### config.mk
export PLATFORM = asap7
export DESIGN_NAME = operand_issue
export DESIGN_NICKNAME = d
export VERILOG_FILES = /design/src/rtl/mips_pkg.sv /design/src/rtl/hazard_unit.sv /design/src/rtl/operand_issue.sv
export SDC_FILE = /design/constraint.sdc
export NUM_CORES = 1
export LEC_CHECK = 0
export BUFFER_PORTS_ARGS = -buffer_cell BUFx2_ASAP7_75t_R
export CAP_MARGIN = 15
export CORE_MARGIN = 2
export CORE_UTILIZATION = 30
export CORNER = TC
export DETAILED_ROUTE_END_ITERATION = 16
export HOLD_SLACK_MARGIN = 2.0
export PLACE_DENSITY = 0.59
export SYNTH_ARGS = -nofsm -noshare
export SYNTH_HDL_FRONTEND = slang
export SYNTH_SLANG_ARGS = --single-unit
### constraint.sdc
# times in ps, capacitances in fF
create_clock -name clk -period 566 [get_ports clk]
set_input_delay 56.6 -clock clk [delete_from_list [all_inputs] [get_ports clk]]
set_output_delay 56.6 -clock clk [all_outputs]
set_load 3 [all_outputs]
### src/rtl/mips_pkg.sv
// mips_pkg: shared encodings and decode helpers for the operand_issue decode/issue stage.
//   OP_* / FN_ADD : opcode and funct encodings of the supported instructions
//   ctrl_t        : decoded control bundle for one instruction
//   decode_instr  : opcode/funct -> ctrl_t (legal=0 for unsupported encodings)
//   reg_match     : hazard/forwarding hit test that never matches r0
package mips_pkg;

  localparam logic [5:0] OP_RTYPE = 6'h00;
  localparam logic [5:0] OP_BEQ   = 6'h04;
  localparam logic [5:0] OP_ADDI  = 6'h08;
  localparam logic [5:0] OP_LW    = 6'h23;
  localparam logic [5:0] OP_SW    = 6'h2B;
  localparam logic [5:0] FN_ADD   = 6'h20;

  typedef struct packed {
    logic legal;
    logic use_rs;
    logic use_rt;     // rt is read as a source (not a destination)
    logic use_imm;    // in2 comes from the sign-extended immediate
    logic dest_rd;    // destination is rd rather than rt
    logic reg_write;
    logic mem_read;
    logic mem_write;
    logic is_beq;
  } ctrl_t;

  function automatic ctrl_t decode_instr(input logic [5:0] opcode, input logic [5:0] funct);
    ctrl_t c;
    c = '0;
    case (opcode)
      OP_RTYPE: begin
        if (funct == FN_ADD) begin
          c.legal     = 1'b1;
          c.use_rs    = 1'b1;
          c.use_rt    = 1'b1;
          c.dest_rd   = 1'b1;
          c.reg_write = 1'b1;
        end
      end
      OP_ADDI, OP_LW: begin
        c.legal     = 1'b1;
        c.use_rs    = 1'b1;
        c.use_imm   = 1'b1;
        c.reg_write = 1'b1;
        c.mem_read  = (opcode == OP_LW);
      end
      OP_SW: begin
        c.legal     = 1'b1;
        c.use_rs    = 1'b1;
        c.use_rt    = 1'b1;
        c.use_imm   = 1'b1;
        c.mem_write = 1'b1;
      end
      OP_BEQ: begin
        c.legal  = 1'b1;
        c.use_rs = 1'b1;
        c.use_rt = 1'b1;
        c.is_beq = 1'b1;
      end
      default: ;
    endcase
    return c;
  endfunction

  function automatic logic reg_match(input logic valid, input logic [4:0] dest,
                                     input logic [4:0] src);
    return valid && (src != 5'd0) && (dest == src);
  endfunction

endpackage

### src/rtl/hazard_unit.sv
// hazard_unit: operand source selection and RAW interlock for operand_issue.
// Build option OPERAND_FWD_EN:
//   defined   - forward from EX (alu_out) and MEM (mem_wb_*); stall only on load-use.
//   undefined - no forwarding; 2-entry {valid,dest} scoreboard of EX and MEM slots,
//               stall while any used nonzero source matches a live entry.
// Ports:
//   clk, rst_n                 clock, synchronous active-low reset (scoreboard only)
//   out_ready                  back end advances; scoreboard shifts only when high
//   rs, rt, use_rs, use_rt     decoded source registers and whether each is read
//   rs_data, rt_data           register-file read data
//   ex_valid/reg_write/mem_read/dest   current ID/EX slot contents
//   alu_out, mem_wb_*          forwarding sources
//   issue_we, issue_dest       write being loaded into ID/EX this cycle (0 for bubbles)
//   rs_val, rt_val             selected operand values
//   hazard                     interlock: the instruction must not issue this cycle
module hazard_unit
  import mips_pkg::*;
(
  input  logic        clk,
  input  logic        rst_n,
  input  logic        out_ready,
  input  logic [4:0]  rs,
  input  logic [4:0]  rt,
  input  logic        use_rs,
  input  logic        use_rt,
  input  logic [31:0] rs_data,
  input  logic [31:0] rt_data,
  input  logic        ex_valid,
  input  logic        ex_reg_write,
  input  logic        ex_mem_read,
  input  logic [4:0]  ex_dest,
  input  logic [31:0] alu_out,
  input  logic        mem_wb_reg_write,
  input  logic [4:0]  mem_wb_dest,
  input  logic [31:0] mem_wb_data,
  input  logic        issue_we,
  input  logic [4:0]  issue_dest,
  output logic [31:0] rs_val,
  output logic [31:0] rt_val,
  output logic        hazard
);

`ifdef OPERAND_FWD_EN
  logic ex_fwd_ok;
  logic ex_load;
  // A load's data is not in alu_out yet, so an EX-slot lw is never a forwarding source.
  assign ex_fwd_ok = ex_valid & ex_reg_write & ~ex_mem_read;
  assign ex_load   = ex_valid & ex_reg_write & ex_mem_read;

  always_comb begin
    rs_val = rs_data;
    if (rs == 5'd0)                                        rs_val = '0;
    else if (reg_match(ex_fwd_ok, ex_dest, rs))            rs_val = alu_out;
    else if (reg_match(mem_wb_reg_write, mem_wb_dest, rs)) rs_val = mem_wb_data;

    rt_val = rt_data;
    if (rt == 5'd0)                                        rt_val = '0;
    else if (reg_match(ex_fwd_ok, ex_dest, rt))            rt_val = alu_out;
    else if (reg_match(mem_wb_reg_write, mem_wb_dest, rt)) rt_val = mem_wb_data;
  end

  assign hazard = (use_rs & reg_match(ex_load, ex_dest, rs)) |
                  (use_rt & reg_match(ex_load, ex_dest, rt));

  logic unused_fwd;
  assign unused_fwd = ^{clk, rst_n, out_ready, issue_we, issue_dest};
`else
  // Entry 0 mirrors the EX slot, entry 1 the MEM slot; WB is covered by the
  // write-before-read register file.
  logic [1:0] sb_valid;
  logic [4:0] sb_dest0;
  logic [4:0] sb_dest1;

  always_ff @(posedge clk) begin
    if (!rst_n) begin
      sb_valid <= '0;
      sb_dest0 <= '0;
      sb_dest1 <= '0;
    end else if (out_ready) begin
      sb_valid <= {sb_valid[0], issue_we};
      sb_dest1 <= sb_dest0;
      sb_dest0 <= issue_dest;
    end
  end

  always_comb begin
    rs_val = (rs == 5'd0) ? '0 : rs_data;
    rt_val = (rt == 5'd0) ? '0 : rt_data;
  end

  assign hazard =
    (use_rs & (reg_match(sb_valid[0], sb_dest0, rs) | reg_match(sb_valid[1], sb_dest1, rs))) |
    (use_rt & (reg_match(sb_valid[0], sb_dest0, rt) | reg_match(sb_valid[1], sb_dest1, rt)));

  logic unused_nofwd;
  assign unused_nofwd = ^{alu_out, mem_wb_reg_write, mem_wb_dest, mem_wb_data,
                          ex_valid, ex_reg_write, ex_mem_read, ex_dest};
`endif

endmodule

### src/rtl/operand_issue.sv
// operand_issue: MIPS decode/issue stage owning the ID/EX register.
// Splits the instruction, reads the register file, sign-extends immediates, resolves beq
// and loads in1/in2/opcode/funccode plus control into ID/EX with one cycle of latency.
// Build option OPERAND_FWD_EN selects forwarding vs. scoreboard interlock (see hazard_unit).
// Ports:
//   clk, rst_n                      clock, synchronous active-low reset
//   instr_valid/instr_ready         fetch handshake; instr/pc are the word and its address
//   rs_addr, rt_addr / rs_data, rt_data   register-file read port (same cycle)
//   alu_out, mem_wb_*               forwarding sources
//   out_ready                       back end advances; low freezes ID/EX
//   ex_*                            registered ID/EX contents for the ALU and later stages
//   branch_taken, branch_target     one-cycle redirect pulse for a taken beq
//   illegal                         one-cycle pulse when an unsupported encoding is accepted
module operand_issue
  import mips_pkg::*;
(
  input  logic        clk,
  input  logic        rst_n,
  input  logic        instr_valid,
  output logic        instr_ready,
  input  logic [31:0] instr,
  input  logic [31:0] pc,
  output logic [4:0]  rs_addr,
  output logic [4:0]  rt_addr,
  input  logic [31:0] rs_data,
  input  logic [31:0] rt_data,
  input  logic [31:0] alu_out,
  input  logic        mem_wb_reg_write,
  input  logic [4:0]  mem_wb_dest,
  input  logic [31:0] mem_wb_data,
  input  logic        out_ready,
  output logic        ex_valid,
  output logic [31:0] ex_in1,
  output logic [31:0] ex_in2,
  output logic [5:0]  ex_opcode,
  output logic [5:0]  ex_funccode,
  output logic [4:0]  ex_dest,
  output logic        ex_reg_write,
  output logic        ex_mem_read,
  output logic        ex_mem_write,
  output logic [31:0] ex_store_data,
  output logic        branch_taken,
  output logic [31:0] branch_target,
  output logic        illegal
);

  logic [5:0]  opcode;
  logic [5:0]  funct;
  logic [4:0]  rd;
  logic [31:0] imm_sext;
  ctrl_t       ctrl;

  assign opcode   = instr[31:26];
  assign rs_addr  = instr[25:21];
  assign rt_addr  = instr[20:16];
  assign rd       = instr[15:11];
  assign funct    = instr[5:0];
  assign imm_sext = {{16{instr[15]}}, instr[15:0]};
  assign ctrl     = decode_instr(opcode, funct);

  // Writes to r0 are dropped here so no later stage ever sees dest=0 with reg_write=1.
  logic [4:0] dest_raw;
  logic       wr_en;
  logic [4:0] wr_dest;
  assign dest_raw = ctrl.dest_rd ? rd : rt_addr;
  assign wr_en    = ctrl.reg_write & (dest_raw != 5'd0);
  assign wr_dest  = wr_en ? dest_raw : 5'd0;

  logic [31:0] rs_val;
  logic [31:0] rt_val;
  logic        hazard;
  logic        accept;
  logic        issue;
  logic        take;

  assign instr_ready = rst_n & out_ready & ~hazard;
  assign accept      = instr_valid & instr_ready;
  assign issue       = accept & ctrl.legal;
  assign take        = issue & ctrl.is_beq & (rs_val == rt_val);

  hazard_unit u_hazard (
    .clk              (clk),
    .rst_n            (rst_n),
    .out_ready        (out_ready),
    .rs               (rs_addr),
    .rt               (rt_addr),
    .use_rs           (ctrl.use_rs),
    .use_rt           (ctrl.use_rt),
    .rs_data          (rs_data),
    .rt_data          (rt_data),
    .ex_valid         (ex_valid),
    .ex_reg_write     (ex_reg_write),
    .ex_mem_read      (ex_mem_read),
    .ex_dest          (ex_dest),
    .alu_out          (alu_out),
    .mem_wb_reg_write (mem_wb_reg_write),
    .mem_wb_dest      (mem_wb_dest),
    .mem_wb_data      (mem_wb_data),
    .issue_we         (issue & wr_en),
    .issue_dest       (wr_dest),
    .rs_val           (rs_val),
    .rt_val           (rt_val),
    .hazard           (hazard)
  );

  // Anything other than an issuing instruction (stall, idle, illegal) loads an all-zero bubble.
  always_ff @(posedge clk) begin
    if (!rst_n) begin
      ex_valid      <= 1'b0;
      ex_in1        <= '0;
      ex_in2        <= '0;
      ex_opcode     <= '0;
      ex_funccode   <= '0;
      ex_dest       <= '0;
      ex_reg_write  <= 1'b0;
      ex_mem_read   <= 1'b0;
      ex_mem_write  <= 1'b0;
      ex_store_data <= '0;
      branch_taken  <= 1'b0;
      branch_target <= '0;
      illegal       <= 1'b0;
    end else if (out_ready) begin
      ex_valid      <= issue;
      ex_in1        <= issue ? rs_val : '0;
      ex_in2        <= issue ? (ctrl.use_imm ? imm_sext : rt_val) : '0;
      ex_opcode     <= issue ? opcode : '0;
      ex_funccode   <= (issue && opcode == OP_RTYPE) ? funct : '0;
      ex_dest       <= issue ? wr_dest : '0;
      ex_reg_write  <= issue & wr_en;
      ex_mem_read   <= issue & ctrl.mem_read;
      ex_mem_write  <= issue & ctrl.mem_write;
      ex_store_data <= (issue && ctrl.mem_write) ? rt_val : '0;
      branch_taken  <= take;
      branch_target <= take ? (pc + 32'd4 + {imm_sext[29:0], 2'b00}) : '0;
      illegal       <= accept & ~ctrl.legal;
    end else begin
      // Frozen: ID/EX holds, but redirect/illegal must not repeat.
      branch_taken <= 1'b0;
      illegal      <= 1'b0;
    end
  end

endmodule

==> impl_results.md, run 1 <==
* Clock-pin slew on the worst setup and hold paths at 15 ps
* Share of cells above drive strength 1 at 44.9%
* Syn Inst Count at 1117
* Root cell of the clock tree: BUFx8
* Critical Path Start: u_hazard.sb_dest0[0]$_SDFFE_PN0P_
* Longest Clk Path Bufs at 2
* Leak pwr at 156 nW
* Status: completed
* Crit path DAT at 500 ps
* N_diodes at 0
* Final hold viol count at 0
* Cts bufs inserted at 17
* Fin cells at 1592
* Crit Reg-Reg Startpoint: u_hazard.sb_dest0[0]$_SDFFE_PN0P_
* First-pass GRT wire length at 6400 µm
* Syn_area_per_cell at 0.124 µm²
* Final Critical Period at 441 ps
* Row cnt at 79
* Yosys cell types at 41
* Number of synthesized register bits at 156
* Clock Skew at 6.85 ps
* Hpwl dp at 3640 µm
* Via density at 7.34
* Max-cap violations at 0
* Worst path cell trace: XOR2x2 > AND5x1 > AO32x1 > AND2x2 > AOI21x1 > AND4x1 > BUFx3 > NAND2x1 > OAI22x1
* Worst r2r path cells at 9
* Slew Limit Fails at 0
* # DRC at 0
* Fmax at 2270 MHz
* CP Capture Point: ex_dest[3]$_SDFFE_PN0P_
* Overall global routing resource usage at 8.13%
* Via count at 11700
* CTS tree: done
* Post-route ant nets at 0
* Reg-to-Reg End: ex_dest[3]$_SDFFE_PN0P_
* Final setup violation count at 0
* Part of the cycle the worst path needs at 77.9%
* Worst path required time at 625 ps
* Gr ovfl total at 0
* Sequential fraction of the synthesis area at 32.7%
* Layout overhead on the synthesized area at 24.4%
* Cell area power density at 5380 nW/µm²
* Hold Worst Slack at 7.94 ps
* CTS Sinks at 156
* Crit start category: register
* Slowest stage cell, crit path: BUFx3
* Die area at 651 µm²
* Setup TNS at 0 ps
* H-tree levels at 4
* First-pass detailed-route iteration total at 5
* Die Height at 25.5 µm
* CP Capture Type: register
* Vias in the first global route at 10400
* Worst hold path class: primary input to register
* Post-CTS Setup Inserts at 0
* Wire length per cell at 2.83 µm
* Cells after DPL at 1499
* VDD IR max at 3.41 mV
* Die width at 25.5 µm
* Crit path kind: register to register
* Core Util, Final at 37.8%
* Starting Density at 30.4%
* Reg2Reg Setup Slack at 125 ps
* Number of DRC markers in iteration 0 at 322
* Worst rel slew slack at 29.8%
* Syn Std Cell Area at 139 µm²
* Crit-path max FO at 73
* RSZ-0062 raised after global routing: no
* Largest stage delay on the critical path at 79 ps
* Core Area at 457 µm²
* Routed wire length at 4510 µm
* Worst-Margin Slew at 225 ps
* Yosys warnings at 1
* Port-buffer cells at 287
* Gpl congestion at 0.582
* Total power at 0.930 mW
* NumNets Final at 1625
* # fillers at 2247
* Pin count of the biggest net entering global routing at 84
* Clk Latency, worst-skew pair at 81 ps
* I/O pins at 364
[flip-flops by register name, summed over array words and instances (netlist names)]
register,cells
branch_target,32
ex_in1,32
ex_in2,32
ex_store_data,32
ex_dest,5
ex_opcode,5
u_hazard.sb_dest0,5
u_hazard.sb_dest1,5
u_hazard.sb_valid,2
branch_taken,1
ex_funccode,1
ex_mem_read,1
ex_mem_write,1
ex_valid,1
illegal,1
[layout make-up]
cell class / count / area [µm²] / share of cell area, %
clock buffers: 20 / 6.15 / 3.56
clock inverters: 11 / 2.41 / 1.39
inverters: 187 / 8.18 / 4.73
multi-input cells: 692 / 78.9 / 45.6
flip-flops and latches: 156 / 45.5 / 26.3
well taps: 158 / 4.61 / 2.66
tie cells: 6 / 0.262 / 0.152
repair buffers: 362 / 26.9 / 15.6
[synthesized netlist by cell type]
master	number	area share [%]
AO221x1	16	1.7
AO32x1	92	7.7
AND2x2	41	2.6
AOI22x1	2	0.21
XOR2x2	42	4.8
OR5x1	7	0.59
AND4x1	18	1.3
BUFx2	73	3.8
AO21x1	70	4.4
AOI21x1	7	0.59
BUFx4f	1	0.084
OA22x2	2	0.21
BUFx6f	2	0.21
OA31x2	2	0.31
AO22x1	18	1.7
AND4x2	1	0.084
XNOR2x2	60	6.9
AO33x2	1	0.10
OAI22x1	10	1.0
OR3x1	10	0.63
AND3x1	37	2.3
INVx1	187	5.9
OA21x2	33	2.4
TIELOx1	1	0.031
BUFx12f	1	0.19
BUFx3	4	0.25
MAJx2	8	0.76
AOI211x1	2	0.25
DFFHQNx1	156	33
OAI21x1	9	0.76
NAND3x1	5	0.58
NOR3x1	2	0.23
NOR2x1	30	1.9
AO22x2	29	3.0
AO31x2	2	0.34
NAND2x1	84	5.3
FAx1	1	0.15
AND5x1	4	0.34
OR2x2	15	0.94
OR4x1	17	1.2
OA211x2	15	1.3
[placed cells by master, fill, tap and decap left out, types with 29 or more instances in the layout]
master / synthesis / layout
AO21x1: 70 / 70
XNOR2x2: 60 / 60
AO32x1: 92 / 92
XOR2x2: 42 / 42
BUFx2: 73 / 349
NAND2x1: 84 / 84
AO22x2: 29 / 29
NOR2x1: 30 / 30
AND3x1: 37 / 37
DFFHQNx1: 156 / 156
INVx1: 187 / 187
AND2x2: 41 / 41
OA21x2: 33 / 33
[critical path, delay by kind of cell, from the launching register on]
kind,cells,cell delay [ps]
buf+inv,1,79
compound gates,3,72
simple gates,4,136
xor+xnor,1,38
flops,1,71
[report_power, final]
part           switching (mW)  leakage [nW]  internal, mW
Sequential            0.00101          34.2         0.330
Combinational          0.0885           110        0.0928
Clock                   0.170          11.5         0.247
[layer usage]
layer | wire [µm] | track usage, % | vias to the layer above | part of all wire, %
M1 | - | - | 4472 | -
M2 | 1720 | 17.3 | 6235 | 38
M3 | 1960 | 14.8 | 770 | 44
M4 | 524 | 4.33 | 203 | 12
M5 | 294 | 3.84 | 0 | 6.5
M6 | 0 | 0 | 0 | 0
M7 | 0 | 0 | - | 0
[what timing repair did]
action	in CTS	in global routing
hold buffers	60	2
gates resized for setup	0	0
hold endpoints to repair	61	2
[worst min path at each step]
stage,from,endpoint,depth (start not counted)
after floorplan,ex_dest[2]$_SDFFE_PN0P_,ex_dest[2]$_SDFFE_PN0P_,1
after global placement,ex_dest[2]$_SDFFE_PN0P_,ex_dest[2]$_SDFFE_PN0P_,1
after detailed placement,ex_dest[1]$_SDFFE_PN0P_,ex_dest[1]$_SDFFE_PN0P_,1
after CTS,rs_data[29],ex_in1[29]$_SDFFE_PN0P_,2
after global routing,instr[26],ex_opcode[0]$_SDFFE_PN0P_,2
final,rt_data[3],ex_store_data[3]$_SDFFE_PN0P_,2
[metrics by stage]
step                instance area (µm²)  setup WS (ps)
floorplan                           139            121
global placement                    160           65.9
detailed placement                  160           64.3
CTS                                 173            132
global route                        173            112
finish                              173            125
[cell families (layout without fill, tap and decap cells)]
kind of cell	count (synthesis)	after routing	synth area share, %
AOI/OAI and AO/OA	310	310	26.1
and+or+nand+nor	271	271	18.0
buffers and inverters	268	580	10.5
DFF	156	156	32.7
xor gates and xnor gates	102	102	11.8
adders and majority gates	9	9	0.902
other	1	6	0.0315
Note: power is estimated with default switching activity, not from simulation.
==> run 2, diff against run 1 <==
--- a/config.mk
+++ b/config.mk
@@ -5,6 +5,7 @@
 export SDC_FILE = /design/constraint.sdc
 export NUM_CORES = 1
 export LEC_CHECK = 0
+export ABC_AREA = 1
 export BUFFER_PORTS_ARGS = -buffer_cell BUFx2_ASAP7_75t_R
 export CAP_MARGIN = 15
 export CORE_MARGIN = 2
@@ -12,7 +13,7 @@
 export CORNER = TC
 export DETAILED_ROUTE_END_ITERATION = 16
 export HOLD_SLACK_MARGIN = 2.0
-export PLACE_DENSITY = 0.59
+export PLACE_DENSITY = 0.6
 export SYNTH_ARGS = -nofsm -noshare
 export SYNTH_HDL_FRONTEND = slang
 export SYNTH_SLANG_ARGS = --single-unit
==> constraint.sdc (replaced) <==
# times in ps, capacitances in fF
create_clock -name clk -period 390 [get_ports clk]
set_input_delay 39 -clock clk [delete_from_list [all_inputs] [get_ports clk]]
set_output_delay 39 -clock clk [all_outputs]
set_load 3 [all_outputs]
==> run 2 against run 1 <==
Against the previous run:
- area after synthesis grew 24%
- design area grew 24%
- worst setup slack lost 96 ps
- critical endpoint is now instr_ready
- clock-buffer cell count is the same
- largest cell class unchanged
==> impl_results.md, run 2 <==
* Row cnt at 88 (+11%)
* Main synth FF type: DFFHQNx1
* Worst rel slew slack at 45.8% (+16 points)
* Final Critical Period at 361 ps
* Vias in the first global route at 13500 (+30%)
* CTS Sinks at 156 (unchanged)
* Most common cell in the synthesized netlist: INVx1
* Syn_area_per_cell at 0.115 µm² (-7.6%)
* Share of cells above drive strength 1 at 34.2% (-11 points)
* Die width at 28.0 µm (+9.7%)
* Cts bufs inserted at 17 (unchanged)
* Worst-Margin Slew at 173 ps (-51.3 ps)
* Starting Density at 30.4% (about the same)
* Root cell of the clock tree: BUFx8
* Crit path DAT at 322 ps (-178 ps)
* Part of the cycle the worst path needs at 92.5%
* Setup TNS at 0 ps (unchanged)
* CTS Hold Bufs at 70 (+17%)
* Gr ovfl total at 0 (unchanged)
* Sw frac at 33.1% (+5.3 points)
* N_diodes at 0 (unchanged)
* Cell internal pwr at 0.974 mW (+45%)
* # fillers at 2869 (+28%)
* Leak pwr at 184 nW (+18%)
* Core Area at 568 µm² (+24%)
* Port-buffer cells at 287 (unchanged)
* Psw at 0.483 mW (+86%)
* Routed wire length at 5850 µm (+30%)
* Longest Clk Path Bufs at 2 (unchanged)
* Syn Std Cell Area at 173 µm² (+24%)
* Number of synthesized register bits at 156 (unchanged)
* Clock Skew at 7.24 ps (+0.393 ps)
* Hpwl dp at 4900 µm (+35%)
* Sequential fraction of the synthesis area at 26.3% (-6.4 points)
* Clock-pin slew on the worst setup and hold paths at 14 ps (about the same)
* Final hold viol count at 0 (unchanged)
* Status: completed
* Post-route ant nets at 0 (unchanged)
* Total power at 1.46 mW (+57%)
* Core Util, Final at 37.7% (-0.15 points)
* Hold Worst Slack at 5.67 ps (-2.27 ps)
* Crit start category: register
* RSZ-0062 raised after global routing: no
* Wire length per cell at 2.82 µm (-0.54%)
* Synth area leaders: DFFHQNx1, NAND2x1, OAI21x1
* Post-CTS sizing at 0 (unchanged)
* Most frequent cells after synthesis: INVx1, NAND2x1, DFFHQNx1
* CTS tree: done
* Post-CTS Setup Inserts at 0 (unchanged)
* Gpl congestion at 0.603 (+3.7%)
* CP Capture Type: primary output
* Pin count of the biggest net entering global routing at 82 (-2.4%)
* Yosys cell types at 34 (-17%)
* Fmax at 2770 MHz
* Commonest non-fill, non-tap cell in the layout: BUFx2
* Reg power frac at 32.9% (-2.7 points)
* H-tree levels at 4 (unchanged)
* Worst path required time at 351 ps (-274 ps)
* NumNets Final at 2090 (+29%)
* Cell accounting for the most synthesized area: DFFHQNx1
* Clock power share at 40.4% (-4.4 points)
* First-pass GRT wire length at 8400 µm (+31%)
* Crit path kind: register to primary output
* Number of DRC markers in iteration 0 at 303 (-5.9%)
* VDD IR max at 2.34 mV (-31%)
* I/O pins at 364 (unchanged)
* Final setup violation count at 0 (unchanged)
* Die Height at 28.0 µm (+9.7%)
* Yosys warnings at 1 (unchanged)
* First-pass detailed-route iteration total at 4 (-1)
* Reg2Reg Setup Slack at 46 ps (-79 ps)
* Multi-input logic area at 108 µm² (+36%)
* Storage cell area at 45.5 µm² (unchanged)
* Crit-path max FO at 4 (-95%)
* Die area at 784 µm² (+20%)
* Slew Limit Fails at 0 (unchanged)
* Fraction of registers with async set/reset at 0% (unchanged)
* Via count at 14600 (+25%)
* Worst hold path class: primary input to register
* Clk Latency, worst-skew pair at 83 ps (+3 ps)
* # DRC at 0 (unchanged)
* Combinational share of power at 26.7% (+7.2 points)
* Layout overhead on the synthesized area at 23.9%
* Most frequent cells in the layout: BUFx2, INVx1, NAND2x1
* Via density at 7.02 (-4.4%)
* Max-cap violations at 0 (unchanged)
* Overall global routing resource usage at 8.84% (+0.70 points)
* Cell area power density at 6800 nW/µm² (+27%)
* Syn Inst Count at 1504 (+35%)
* Post-synth top area share at 26.3% (-6.4 points)
==> run 2: metal layers <==
layer  vias up  routed length, µm  global-route usage, %
M1        5602                  -                      -
M2        7881               2040                   17.6
M5           6                251                   2.46
M4         193                637                   3.67
M7           -                  9                  0.339
M3         882               2890                   18.5
M6           2                 17                  0.580
==> run 2: worst paths after layout <==
| kind | to | start | depth (start not counted) |
|---|---|---|---|
| hold / removal | ex_store_data[5]$_SDFFE_PN0P_ | rt_data[5] | 4 |
| hold reg to reg | branch_target[11]$_SDFFE_PN0P_ | branch_target[11]$_SDFFE_PN0P_ | 1 |
| setup reg to reg | ex_in1[23]$_SDFFE_PN0P_ | u_hazard.sb_dest0[0]$_SDFFE_PN0P_ | 8 |
| setup / recovery | instr_ready | u_hazard.sb_dest0[0]$_SDFFE_PN0P_ | 6 |
==> run 2: power by group through the flow <==
stage / clock, mW / combinational, mW / sequential (mW)
2_1_floorplan: 0 / 0.288 / 0.494
3_3_place_gp: 0 / 0.374 / 0.494
3_5_place_dp: 0 / 0.376 / 0.494
4_1_cts: 0.595 / 0.389 / 0.480
5_1_grt: 0.612 / 0.405 / 0.479
6_report: 0.589 / 0.388 / 0.479
==> run 2: cells by family after synthesis <==
kind of cell               after synthesis  synth area share [%]
other                                    1                0.0253
AOI/OAI and AO/OA                      411                  27.7
xor gates and xnor gates               102                  9.47
buffers and inverters                  379                  11.4
adders and majority gates                1                 0.118
DFF                                    156                  26.3
and+or+nand+nor                        454                  25.0
==> run 2: area by class of cell <==
class | instances | share of cell area (%)
Tap cell | 176 | 2.40
Clock buffer | 20 | 2.70
Clock inverter | 12 | 1.06
Sequential cell | 156 | 21.2
Inverter | 295 | 6.05
Tie cell | 6 | 0.123
Timing Repair Buffer | 443 | 16.1
Multi-Input combinational cell | 968 | 50.3
==> run 2: per-stage QoR <==
stage / std cells / setup slack [ps] / cell area, µm²
finish: 2076 / 29.4 / 214
global route: 2076 / 16.3 / 214
CTS: 2076 / 23.9 / 214
detailed placement: 1974 / 8.83 / 201
global placement: 1974 / 8.67 / 201
floorplan: 1509 / 59.0 / 173
==> run 2: critical path, stage by stage (launching register included) <==
cell      delay [ps]
DFFHQNx1          70
XNOR2x2           44
OR3x1             31
OAI21x1           16
AOI21x1           21
AND2x2            30
BUFx2             26
